## config.mk

```make
export PLATFORM = ihp-sg13g2
export DESIGN_NAME = pc_fetch_sequencer_flat
export DESIGN_NICKNAME = d
export VERILOG_FILES = /design/src/rtl/pc_fetch_sequencer_pkg.sv /design/src/rtl/pc_fetch_sequencer_if.sv /design/src/rtl/pc_fetch_sequencer_adder.sv /design/src/rtl/pc_fetch_sequencer.sv /design/src/flat_wrapper.sv
export SDC_FILE = /design/constraint.sdc
export NUM_CORES = 1
export LEC_CHECK = 0
export BUFFER_PORTS_ARGS = -buffer_cell sg13g2_buf_2
export CAP_MARGIN = 10
export CORE_ASPECT_RATIO = 1.75
export CORE_MARGIN = 22
export CORE_UTILIZATION = 35
export DETAILED_ROUTE_END_ITERATION = 12
export PLACE_DENSITY = 0.59
export REMOVE_ABC_BUFFERS = 1
export SETUP_SLACK_MARGIN = 0.05
export SYNTH_ARGS = -nofsm -noshare
export SYNTH_HDL_FRONTEND = slang
export SYNTH_HIERARCHICAL = 1
export SYNTH_SLANG_ARGS = --single-unit
```

## constraint.sdc

```tcl
create_clock -name clk -period 2.2 [get_ports clk]
set_input_delay 0.33 -clock clk [delete_from_list [all_inputs] [get_ports clk]]
set_output_delay 0.33 -clock clk [all_outputs]
set_load 0.01 [all_outputs]
```

## src/rtl/pc_fetch_sequencer_pkg.sv

```systemverilog
// Shared constants, state encoding and PC helpers for the fetch sequencer.
package pc_fetch_sequencer_pkg;

    localparam logic [15:0] RESET_PC_DEFAULT = 16'h0000;
    localparam int          INSTR_BYTES      = 2;
    // Opcode the decoder matches to raise halt_detect.
    localparam logic [3:0]  HLT_OPCODE       = 4'hF;

    typedef enum logic [1:0] {
        ST_FETCH  = 2'd0,
        ST_WAIT   = 2'd1,
        ST_HALTED = 2'd2
    } seq_state_t;

    function automatic logic [15:0] align_pc(input logic [15:0] addr);
        return {addr[15:1], 1'b0};
    endfunction

endpackage

```

## src/rtl/pc_fetch_sequencer_if.sv

```systemverilog
// Fetch-side signal bundle: branch redirect, decode stall, imem handshake, IF/ID handoff.
// Statistics counters are present only when PC_SEQ_STATS_EN is defined.
interface pc_fetch_sequencer_if #(
    parameter int STAT_W = 16
);
    logic        stall_i;
    logic        redirect_valid;
    logic [15:0] redirect_pc;
    logic        imem_ready;
    logic        halt_detect;
    logic        imem_req;
    logic [15:0] imem_addr;
    logic        if_valid;
    logic [15:0] if_pc;
    logic [15:0] if_pc_plus2;
    logic        halted;

`ifdef PC_SEQ_STATS_EN
    logic [STAT_W-1:0] stat_redirects;
    logic [STAT_W-1:0] stat_wait_cycles;

    modport master (
        input  stall_i, redirect_valid, redirect_pc, imem_ready, halt_detect,
        output imem_req, imem_addr, if_valid, if_pc, if_pc_plus2, halted,
        output stat_redirects, stat_wait_cycles
    );
    modport slave (
        output stall_i, redirect_valid, redirect_pc, imem_ready, halt_detect,
        input  imem_req, imem_addr, if_valid, if_pc, if_pc_plus2, halted,
        input  stat_redirects, stat_wait_cycles
    );
`else
    localparam int STAT_W_UNUSED = STAT_W;

    modport master (
        input  stall_i, redirect_valid, redirect_pc, imem_ready, halt_detect,
        output imem_req, imem_addr, if_valid, if_pc, if_pc_plus2, halted
    );
    modport slave (
        output stall_i, redirect_valid, redirect_pc, imem_ready, halt_detect,
        input  imem_req, imem_addr, if_valid, if_pc, if_pc_plus2, halted
    );
`endif

endinterface

```

## src/rtl/pc_fetch_sequencer_adder.sv

```systemverilog
// 16-bit add/subtract (Adder_16bit datapath): sum = a +/- b, signed overflow flag.
// Latency: combinational.
// Backpressure: none.
module pc_fetch_sequencer_adder (
    input  logic [15:0] a,
    input  logic [15:0] b,
    input  logic        sub,
    output logic [15:0] sum,
    output logic        ovf
);
    logic [15:0] b_eff;

    always_comb begin
        b_eff = b ^ {16{sub}};
        sum   = a + b_eff + {15'd0, sub};
        ovf   = (a[15] == b_eff[15]) && (sum[15] != a[15]);
    end

endmodule

```

## src/rtl/pc_fetch_sequencer.sv

```systemverilog
// PC register and fetch sequencer: redirects, decode stalls, multi-cycle imem, HLT. Optional PC_SEQ_STATS_EN counters.
// Latency: redirect -> imem_addr next cycle (or the cycle after imem_ready when pended); 1 instr/cycle streaming.
// Backpressure: imem_ready low parks in WAIT; stall_i refetches the same PC; HALTED drops imem_req until rst.
module pc_fetch_sequencer
    import pc_fetch_sequencer_pkg::*;
#(
    parameter logic [15:0] RESET_PC = RESET_PC_DEFAULT,
    parameter int          STAT_W   = 16
) (
    input  logic                clk,
    input  logic                rst,
    pc_fetch_sequencer_if.master bus
);
    seq_state_t  state, state_nxt;
    logic [15:0] pc, pc_nxt;
    logic        pend_valid, pend_valid_nxt;
    logic [15:0] pend_pc, pend_pc_nxt;
    logic [15:0] pc_plus2;
    logic        add_ovf_unused;
    logic        redirect_taken;
    logic [15:0] redirect_tgt;

    pc_fetch_sequencer_adder u_pc_inc (
        .a   (pc),
        .b   (16'(INSTR_BYTES)),
        .sub (1'b0),
        .sum (pc_plus2),
        .ovf (add_ovf_unused)
    );

    always_ff @(posedge clk) begin
        if (rst) begin
            state      <= ST_FETCH;
            pc         <= align_pc(RESET_PC);
            pend_valid <= 1'b0;
            pend_pc    <= 16'h0000;
        end else begin
            state      <= state_nxt;
            pc         <= pc_nxt;
            pend_valid <= pend_valid_nxt;
            pend_pc    <= pend_pc_nxt;
        end
    end

    always_comb begin
        state_nxt      = state;
        pc_nxt         = pc;
        pend_valid_nxt = pend_valid;
        pend_pc_nxt    = pend_pc;
        redirect_taken = 1'b0;
        redirect_tgt   = align_pc(bus.redirect_pc);
        if (state != ST_HALTED) begin
            if (bus.redirect_valid && (state == ST_FETCH || bus.imem_ready)) begin
                redirect_taken = 1'b1;
                pc_nxt         = redirect_tgt;
                pend_valid_nxt = 1'b0;
                state_nxt      = ST_FETCH;
            end else if (bus.redirect_valid) begin
                // Memory still owes us the wrong-path word; park the target until it lands.
                redirect_taken = 1'b1;
                pend_pc_nxt    = redirect_tgt;
                pend_valid_nxt = 1'b1;
                state_nxt      = ST_WAIT;
            end else if (!bus.imem_ready) begin
                state_nxt = ST_WAIT;
            end else if (pend_valid) begin
                pc_nxt         = pend_pc;
                pend_valid_nxt = 1'b0;
                state_nxt      = ST_FETCH;
            end else if (bus.stall_i) begin
                state_nxt = ST_FETCH;
            end else if (bus.halt_detect) begin
                state_nxt = ST_HALTED;
            end else begin
                pc_nxt    = pc_plus2;
                state_nxt = ST_FETCH;
            end
        end
    end

    always_comb begin
        bus.imem_req    = (state != ST_HALTED) && !rst;
        bus.imem_addr   = pc;
        bus.if_pc       = pc;
        bus.if_pc_plus2 = pc_plus2;
        bus.halted      = (state == ST_HALTED) && !rst;
        bus.if_valid    = !rst && (state != ST_HALTED) && bus.imem_ready &&
                          !bus.redirect_valid && !pend_valid && !bus.stall_i;
    end

`ifdef PC_SEQ_STATS_EN
    logic [STAT_W-1:0] stat_redirects_q;
    logic [STAT_W-1:0] stat_wait_q;

    always_ff @(posedge clk) begin
        if (rst) begin
            stat_redirects_q <= '0;
            stat_wait_q      <= '0;
        end else if (state != ST_HALTED) begin
            if (redirect_taken && !(&stat_redirects_q))
                stat_redirects_q <= stat_redirects_q + 1'b1;
            if (state == ST_WAIT && !(&stat_wait_q))
                stat_wait_q <= stat_wait_q + 1'b1;
        end
    end

    always_comb begin
        bus.stat_redirects   = stat_redirects_q;
        bus.stat_wait_cycles = stat_wait_q;
    end
`else
    localparam int STAT_W_UNUSED = STAT_W;
    logic redirect_taken_unused;
    always_comb redirect_taken_unused = redirect_taken;
`endif

endmodule

```

## src/flat_wrapper.sv

```systemverilog
// flat-port wrapper written by rule: the top's interface ports become plain ports
module pc_fetch_sequencer_flat import pc_fetch_sequencer_pkg::*;
#(
    parameter logic [15:0] RESET_PC = RESET_PC_DEFAULT,
    parameter int          STAT_W   = 16
)
  (clk, rst, bus_stall_i, bus_redirect_valid, bus_redirect_pc, bus_imem_ready, bus_halt_detect, bus_imem_req, bus_imem_addr, bus_if_valid, bus_if_pc, bus_if_pc_plus2, bus_halted);
  pc_fetch_sequencer_if #(.STAT_W(STAT_W)) bus_i ();
  input  logic clk;
  input  logic rst;
  input wire logic [$bits(bus_i.stall_i)-1:0] bus_stall_i;
  input wire logic [$bits(bus_i.redirect_valid)-1:0] bus_redirect_valid;
  input wire logic [$bits(bus_i.redirect_pc)-1:0] bus_redirect_pc;
  input wire logic [$bits(bus_i.imem_ready)-1:0] bus_imem_ready;
  input wire logic [$bits(bus_i.halt_detect)-1:0] bus_halt_detect;
  output wire logic [$bits(bus_i.imem_req)-1:0] bus_imem_req;
  output wire logic [$bits(bus_i.imem_addr)-1:0] bus_imem_addr;
  output wire logic [$bits(bus_i.if_valid)-1:0] bus_if_valid;
  output wire logic [$bits(bus_i.if_pc)-1:0] bus_if_pc;
  output wire logic [$bits(bus_i.if_pc_plus2)-1:0] bus_if_pc_plus2;
  output wire logic [$bits(bus_i.halted)-1:0] bus_halted;
  assign bus_i.stall_i = bus_stall_i;
  assign bus_i.redirect_valid = bus_redirect_valid;
  assign bus_i.redirect_pc = bus_redirect_pc;
  assign bus_i.imem_ready = bus_imem_ready;
  assign bus_i.halt_detect = bus_halt_detect;
  assign bus_imem_req = bus_i.imem_req;
  assign bus_imem_addr = bus_i.imem_addr;
  assign bus_if_valid = bus_i.if_valid;
  assign bus_if_pc = bus_i.if_pc;
  assign bus_if_pc_plus2 = bus_i.if_pc_plus2;
  assign bus_halted = bus_i.halted;
  pc_fetch_sequencer #(.RESET_PC(RESET_PC), .STAT_W(STAT_W)) u_core (.clk(clk), .rst(rst), .bus(bus_i));
endmodule
```

==> results of run 1 <==
==> power breakdown <==
| part | internal (mW) | switching, mW |
|---|---|---|
| Combinational | 0.370 | 0.398 |
| Clock | 0.308 | 0.191 |
| Sequential | 0.892 | 0.0304 |
==> stage by stage <==
stage / hold slack (ns) / TNS (ns)
3_5_place_dp: 0.291 / -0.0324
4_1_cts: 0.296 / -0.345
5_1_grt: 0.294 / -1.71
6_report: 0.299 / -0.313
2_1_floorplan: 0.271 / -0.199
3_3_place_gp: 0.285 / 0
==> registers in the layout (all words and copies together) (netlist names) <==
name / cells
u_core/bus.if_pc: 16
u_core/pend_pc: 15
u_core/state: 2
u_core/pend_valid: 1
==> final cells by class <==
class | count | area, um^2
clock inverters | 6 | 32.7
repair buffers | 120 | 1010
inverters | 35 | 191
multi-input cells | 348 | 3780
tie cells | 107 | 777
fillers | 1106 | 9160
clock buffers | 9 | 212
flip-flops and latches | 34 | 1670
==> per-layer routing <==
layer / track usage / part of all wire
Metal2: 0.171 / 0.57
Metal3: 0.0842 / 0.39
Metal4: 0.000442 / 0.041
Metal5: 0 / 0
==> worst reg2reg max path: stages, from the launching register on <==
cell and delay, ns:
dfrbpq_1 0.18, xnor2_1 0.08, or3_1 0.17, a221oi_1 0.19, buf_1 0.12, a221oi_1 0.07
a21o_1 0.13, a21o_2 0.16, a221oi_1 0.14, o21ai_1 0.11, a221oi_1 0.17, nand2_2 0.08
xnor2_1 0.12, buf_1 0.08, mux2_1 0.11, mux2_1 0.11, a21o_1 0.11
==> repair_timing <==
action | in CTS | in global routing
setup endpoints to repair | 8 | 14
pin swaps | 17 | 5
hold endpoints to repair | 0 | 0
setup buffers | 10 | 5
gates resized for setup | 3 | 7
==> worst paths after layout <==
check	depth (start not counted)	to	slack, ns	start
worst max-delay path	12	bus_if_pc_plus2[14]	-0.12	u_core/bus.if_pc[5]
worst min-delay path	2	u_core/pend_pc[9]	0.30	u_core/pend_pc[9]
worst max register to register	16	u_core/bus.if_pc[15]	-0.04	u_core/bus.if_pc[5]
worst min register to register	2	u_core/pend_pc[9]	0.30	u_core/pend_pc[9]
==> results.sh, run 1 <==
export IMPL_place_inst=634
export IMPL_setup_violations_final=5
export IMPL_place_area_um2=7310
export IMPL_drive_gt1_frac=0.152
export IMPL_h_tree_depth=3
export IMPL_path_cells="xnor2_1 -> or3_1 -> a221oi_1 -> and2_1 -> o21ai_1 -> a221oi_1 -> nor4_2 -> a221oi_1 -> a21oi_1 -> nor3_2 -> xnor2_1 -> buf_2"
export IMPL_leakage_nw=590
export IMPL_power_density_nw_per_um2=286
export IMPL_cts_buffers=9
export IMPL_wl_metal3_um=5360
export IMPL_grt_max_degree=38
export IMPL_routed_via_density=5.18
export IMPL_hold_buffers=0
export IMPL_dp_final_hpwl_um=10900
export IMPL_post_place_ws_ns=-0.0279
export IMPL_place_congestion=0.528
export IMPL_nets=677
export IMPL_layout_commonest_cell="buf_2"
export IMPL_clock_path_buffers=2
export IMPL_critical_path_class="flip-flop to output port"
export IMPL_clkLatencyLatePin_ns=0.17
export IMPL_vias=3415
export IMPL_grt_pass1_wl_um=21300
export IMPL_critical_path_max_fanout=3
export IMPL_wl_metal4_um=556
export IMPL_critPathBufInv=1
export IMPL_postLayoutSetupSlackWorst_ns=-0.118
export IMPL_grt_usage=0.0616
export IMPL_drv_fanout=0
export IMPL_cts_root_buf="buf_8"
export IMPL_tightest_slew_ns=0.448
export IMPL_finalPower_mw=2.19
export IMPL_netlist_area_um2=6020
export IMPL_fmax_mhz=431
export IMPL_dr_pass1_iters=5
export IMPL_violations="setup timing"
export IMPL_period_needed_ns=2.32
export IMPL_outcome="finished, violations left"
export IMPL_synth_avg_cell_area_um2=13.1
export IMPL_skew_ns=0.00417
export IMPL_cpPeakStageDelay_ns=0.23
export IMPL_wirelength_um=13600
export IMPL_ir_worst_vdd_uv=6550
export IMPL_final_hold_violation_count=0
export IMPL_taps=0
export IMPL_wl_per_cell_um=20.7
export IMPL_worstPathArrival_ns=1.99
export IMPL_design_area_um2=7660
export IMPL_yosysWarnings=5
export IMPL_rsz0062_at_grt="yes"
export IMPL_slowest_stage="a221oi_1"
export IMPL_relSlewSlack=0.821
export IMPL_period_share=1.05
export IMPL_numClockSinks=34
export IMPL_drv_cap=0
export IMPL_fp_dieH_um=217
export IMPL_final_cell_mix="buf_2 (77), tielo (72), nand2_1 (51)"
export IMPL_cp_end_kind="output port"
export IMPL_antenna_cells=0
export IMPL_grt_overflow=0
export IMPL_path_clk_slew_ns=0.03
export IMPL_synthCells=459
export IMPL_critPathMostFrequentCell="a221oi_1"
export IMPL_rows=45
export IMPL_tritoncts="built"
export IMPL_drt_iter0_drc=192
export IMPL_antenna_found_initial=0
export IMPL_path_delay_family="compound AO/OA/AOI/OAI gates"
export IMPL_hold_class="flip-flop to flip-flop"
export IMPL_startpoint_type="flip-flop"
export IMPL_grt_pass1_vias=3286
export IMPL_drc=0
export IMPL_required_ns=1.87
export IMPL_pin_count=73
export IMPL_die_w_um=143
export IMPL_area_delta_synth_final_pct=27.3
export IMPL_maxSlewViolCount=0
export IMPL_initial_utilization=0.358
export IMPL_ant_nets=0
export IMPL_utilization=0.456
export IMPL_final_cell_count_no_fill=659
export IMPL_die_area_um2=31100
export IMPL_core_area_um2=16800
export IMPL_port_buffers=71
export IMPL_drt_metal2_wl_um=7720
(Power assumes the default switching activity.)
==> run 2, diff against run 1 <==
- PLACE_DENSITY: 0.59 -> 0.57
- clock period: 2.2 -> 2.27 ns (I/O delays scaled with it)
==> run 2 against run 1 <==
  * The flow still finishes with violations (setup timing)
  * Largest cell class unchanged
  * Largest power group unchanged
  * Sequential share of layout area rose by 0.15 points
  * Worst setup slack improved by 0.029 ns
  * Final cell count fell by 0.61%
  * Sequential cell count did not move
==> results.sh, run 2 (same netlist as run 1, synthesis figures left out) <==
export IMPL_drc=0
export IMPL_fp_dieH_um=217
export IMPL_period_share=1.04
export IMPL_critPathBufInv=3
export IMPL_ant_nets=0
export IMPL_final_cell_mix="buf_2 (76), tielo (72), nand2_1 (51)"
export IMPL_dp_final_hpwl_um=10800
export IMPL_port_buffers=71
export IMPL_grt_usage=0.0600
export IMPL_critical_path_class="flip-flop to output port"
export IMPL_clkLatencyLatePin_ns=0.17
export IMPL_largest_reg_flops=16
export IMPL_cts_root_buf="buf_8"
export IMPL_skew_ns=0.00373
export IMPL_hold_buffers=0
export IMPL_final_hold_violation_count=0
export IMPL_power_density_nw_per_um2=277
export IMPL_p_sw_mw=0.592
export IMPL_fmax_mhz=424
export IMPL_clock_path_buffers=2
export IMPL_routed_via_density=5.02
export IMPL_grt_overflow=0
export IMPL_setup_violations_final=2
export IMPL_path_cells="xnor2_1 -> or3_1 -> a221oi_1 -> buf_1 -> a221oi_1 -> a21o_1 -> a21o_2 -> a221oi_1 -> o21ai_1 -> buf_2 -> o21ai_1 -> nand2_2 -> xnor2_1 -> buf_2"
export IMPL_postLayoutSetupSlackWorst_ns=-0.0889
export IMPL_leakage_nw=597
export IMPL_p_seq_frac=0.425
export IMPL_violations="setup timing"
export IMPL_tightest_slew_ns=0.482
export IMPL_cpPeakStageDelay_ns=0.20
export IMPL_antenna_cells=0
export IMPL_grt_pass1_vias=3224
export IMPL_place_area_um2=7280
export IMPL_period_needed_ns=2.36
export IMPL_required_ns=1.93
export IMPL_wl_metal3_um=5160
export IMPL_hold_class="flip-flop to flip-flop"
export IMPL_drt_metal2_wl_um=7910
export IMPL_intPower_mw=1.51
export IMPL_critical_path_max_fanout=4
export IMPL_drive_gt1_frac=0.145
export IMPL_pin_count=73
export IMPL_h_tree_depth=3
export IMPL_drv_fanout=0
export IMPL_drt_iter0_drc=177
export IMPL_path_delay_family="compound AO/OA/AOI/OAI gates"
export IMPL_maxSlewViolCount=0
export IMPL_rsz0062_at_grt="yes"
export IMPL_grt_pass1_wl_um=20700
export IMPL_path_clk_slew_ns=0.03
export IMPL_nets=673
export IMPL_startpoint_type="flip-flop"
export IMPL_antenna_found_initial=0
export IMPL_ir_worst_vdd_uv=4100
export IMPL_taps=0
export IMPL_die_area_um2=31100
export IMPL_cp_end_kind="output port"
export IMPL_slowest_stage="a221oi_1"
export IMPL_drv_cap=0
export IMPL_rows=45
export IMPL_top_layer="Metal4"
export IMPL_place_congestion=0.520
export IMPL_grt_max_degree=38
export IMPL_pwr_share_clk=0.227
export IMPL_initial_utilization=0.358
export IMPL_switching_share=0.281
export IMPL_reg2reg_slack_ns=0.04
export IMPL_relSlewSlack=0.808
export IMPL_wl_per_cell_um=20.5
export IMPL_die_w_um=143
export IMPL_outcome="finished, violations left"
export IMPL_p_comb_frac=0.348
export IMPL_tritoncts="built"
export IMPL_utilization=0.453
export IMPL_layout_commonest_cell="buf_2"
export IMPL_cts_buffers=9
export IMPL_dr_pass1_iters=5
export IMPL_area_delta_synth_final_pct=26.5
export IMPL_critPathMostFrequentCell="a221oi_1"
export IMPL_core_area_um2=16800
export IMPL_vias=3285
export IMPL_design_area_um2=7610
export IMPL_numClockSinks=34
export IMPL_worstPathArrival_ns=2.02
export IMPL_wirelength_um=13400
export IMPL_wl_metal4_um=370
## run 2: cell types whose count changed in the layout (fill, tap and decap cells not counted), sizes merged
cell and change:
buf -4
## run 2: area by class of cell
class	instances	area (um^2)
clock buffer	9	212
clock inverter	6	32.7
sequential	34	1670
tie	107	777
timing repair buffer	116	980
multi-input combinational	348	3750
fill	1090	9210
inverter	35	191
## run 2: final timing paths
check,startpoint,to,cells past startpoint
worst max-delay path,u_core/bus.if_pc[5],bus_if_pc_plus2[15],14
worst min-delay path,u_core/pend_pc[15],u_core/pend_pc[15],2
worst max register to register,u_core/bus.if_pc[5],u_core/bus.if_pc[14],15
worst min register to register,u_core/pend_pc[15],u_core/pend_pc[15],2
## run 2: stage by stage
stage	cells	setup WS, ns	setup TNS [ns]	hold slack [ns]	power, mW
2_1_floorplan	524	-0.0425	-0.0590	0.271	1.35
3_3_place_gp	630	0.00510	0	0.286	1.59
3_5_place_dp	630	0.0174	0	0.292	1.60
4_1_cts	651	-0.115	-0.173	0.299	2.10
5_1_grt	655	-0.294	-1.21	0.313	2.23
6_report	655	-0.0889	-0.152	0.300	2.11
## run 2: what timing repair did
action	CTS	global route
pin swaps	15	5
gates cloned	0	0
endpoints found under the setup margin	6	10
gates resized for setup	3	2
setup buffers	6	4
## run 2: worst min-delay path, cell delays in order (launching register included)
cell	delay (ns)
dfrbpq_1	0.17
nand2_1	0.04
a21oi_1	0.05
## run 2: power groups by stage
stage	combinational (mW)	sequential [mW]	clock, mW
5_1_grt	0.813	0.899	0.516
2_1_floorplan	0.423	0.925	0
3_5_place_dp	0.699	0.902	0
6_report	0.732	0.895	0.478
3_3_place_gp	0.694	0.901	0
4_1_cts	0.718	0.895	0.490
## run 2: layer usage
layer / GRT usage / vias to the layer above
Metal2: 0.165 / 1395
Metal3: 0.0827 / 42
Metal1: - / 1848
Metal5: 0 / -
Metal4: 0.000736 / 0
==> run 3, diff against run 2 <==
- SETUP_SLACK_MARGIN: 0.05 -> unset
==> run 3 against run 2 <==
  * The run still ends with setup timing unresolved
  * Register-to-register slack gained 0.02 ns
  * Hold slack is essentially flat
  * Combinational power is essentially flat
  * Sequential share of layout area is the same
  * Final cell count is the same
  * Sequential power is essentially flat
  * Utilization is the same
  * Total power is essentially flat
  * First-iteration DRC count shrank 4.5%
  * Worst setup slack gained 0.0060 ns
  * Global-route usage is the same
  * Die area is the same
  * Critical path type unchanged
==> results.sh, run 3 (same netlist as run 1, synthesis figures left out) <==
export IMPL_antenna_found_initial=0
export IMPL_grt_overflow=0
export IMPL_pin_count=73
export IMPL_fmax_mhz=425
export IMPL_dr_pass1_iters=5
export IMPL_skew_ns=0.00372
export IMPL_violations="setup timing"
export IMPL_largest_reg_flops=16
export IMPL_cp_startpoint="u_core/bus.if_pc[5]"
export IMPL_fillCellCount=1088
export IMPL_path_clk_slew_ns=0.03
export IMPL_rsz0062_at_grt="yes"
export IMPL_tritoncts="built"
export IMPL_hold_buffers=0
export IMPL_period_needed_ns=2.35
export IMPL_place_area_um2=7280
export IMPL_initial_utilization=0.358
export IMPL_ant_nets=0
export IMPL_postLayoutSetupSlackWorst_ns=-0.0830
export IMPL_tightest_slew_ns=0.482
export IMPL_drv_fanout=0
export IMPL_finalPower_mw=2.10
export IMPL_wl_metal3_um=5140
export IMPL_area_delta_synth_final_pct=26.5
export IMPL_grt_usage=0.0600
export IMPL_final_cell_mix="buf_2 (76), tielo (72), nand2_1 (51)"
export IMPL_routed_via_density=5.01
export IMPL_port_buffers=71
export IMPL_critical_path_class="flip-flop to output port"
export IMPL_ir_worst_vdd_uv=3370
export IMPL_antenna_cells=0
export IMPL_worstPathArrival_ns=2.01
export IMPL_critical_path_max_fanout=4
export IMPL_wl_metal4_um=483
export IMPL_place_congestion=0.520
export IMPL_die_area_um2=31100
export IMPL_dp_final_hpwl_um=10800
export IMPL_rows=45
export IMPL_wl_per_cell_um=20.5
export IMPL_required_ns=1.93
export IMPL_relSlewSlack=0.808
export IMPL_drive_gt1_frac=0.145
export IMPL_vias=3282
export IMPL_leakage_nw=598
export IMPL_min_from="u_core/pend_pc[15]"
export IMPL_core_area_um2=16800
export IMPL_taps=0
export IMPL_grt_pass1_wl_um=20700
export IMPL_drv_cap=0
export IMPL_grt_pass1_vias=3223
export IMPL_grt_max_degree=38
export IMPL_cts_root_buf="buf_8"
export IMPL_maxSlewViolCount=0
export IMPL_clkLatencyLatePin_ns=0.17
export IMPL_wirelength_um=13400
export IMPL_cts_buffers=9
export IMPL_hold_class="flip-flop to flip-flop"
export IMPL_setup_violations_final=2
export IMPL_period_share=1.04
export IMPL_drt_metal2_wl_um=7810
export IMPL_timing_rr_start="u_core/bus.if_pc[5]"
export IMPL_power_density_nw_per_um2=276
export IMPL_design_area_um2=7610
export IMPL_fp_dieH_um=217
export IMPL_final_hold_violation_count=0
export IMPL_h_tree_depth=3
export IMPL_drt_iter0_drc=169
export IMPL_cp_end_kind="output port"
export IMPL_outcome="finished, violations left"
export IMPL_numClockSinks=34
export IMPL_die_w_um=143
export IMPL_layout_commonest_cell="buf_2"
export IMPL_clock_path_buffers=2
export IMPL_startpoint_type="flip-flop"
export IMPL_nets=673
export IMPL_drc=0
## run 3: worst max-delay path, stage by stage (launching register included)
cell and delay, ns:
dfrbpq_1 0.18, xnor2_1 0.07, or3_1 0.16, a221oi_1 0.20, buf_1 0.12, a221oi_1 0.07
a21o_1 0.13, a21o_2 0.16, a221oi_1 0.14, o21ai_1 0.11, buf_2 0.10, o21ai_1 0.06
nand2_2 0.09, xnor2_1 0.12, buf_2 0.12
## run 3: stage by stage
| stage | hold slack [ns] | std cells | util | TNS, ns | setup WS (ns) |
|---|---|---|---|---|---|
| global placement | 0.286 | 630 | 0.433 | 0 | 0.00510 |
| CTS | 0.299 | 650 | 0.450 | -0.226 | -0.125 |
| floorplan | 0.271 | 524 | - | -0.0590 | -0.0425 |
| finish | 0.300 | 655 | 0.453 | -0.135 | -0.0830 |
| detailed placement | 0.292 | 630 | 0.433 | 0 | 0.0174 |
| global route | 0.313 | 655 | 0.453 | -1.31 | -0.310 |
## run 3: report_power, final
| part | internal [mW] | switching (mW) | total (mW) |
|---|---|---|---|
| clock network | 0.298 | 0.179 | 0.478 |
| registers | 0.865 | 0.0299 | 0.895 |
| logic | 0.350 | 0.381 | 0.731 |
## run 3: metal layers
metal | GRT usage | up-vias | share of wire
Metal2 | 0.166 | 1389 | 0.58
Metal3 | 0.0824 | 46 | 0.38
Metal4 | 0.000736 | 0 | 0.036
Metal1 | - | 1847 | -
Metal5 | 0 | - | 0
## run 3: timing repair
item | CTS | global route
pin swaps | 10 | 9
resized for setup | 2 | 3
endpoints found under the setup margin | 4 | 9
hold endpoints to repair | 0 | 0
setup buffers | 5 | 5
## run 3: final cells by class
type / instances / area, um^2 / area share
multi-input cells: 348 / 3750 / 0.493
flip-flops and latches: 34 / 1670 / 0.219
repair buffers: 116 / 980 / 0.129
tie cells: 107 / 777 / 0.102
clock buffers: 9 / 212 / 0.0279
inverters: 35 / 191 / 0.0250
clock inverters: 6 / 32.7 / 0.00429
## run 3: final timing paths
kind,endpoint,slack [ns],depth (start not counted)
setup / recovery,bus_if_pc_plus2[15],-0.08,14
hold / removal,u_core/pend_pc[15],0.30,2
setup reg to reg,u_core/bus.if_pc[14],0.06,15
hold reg to reg,u_core/pend_pc[15],0.30,2
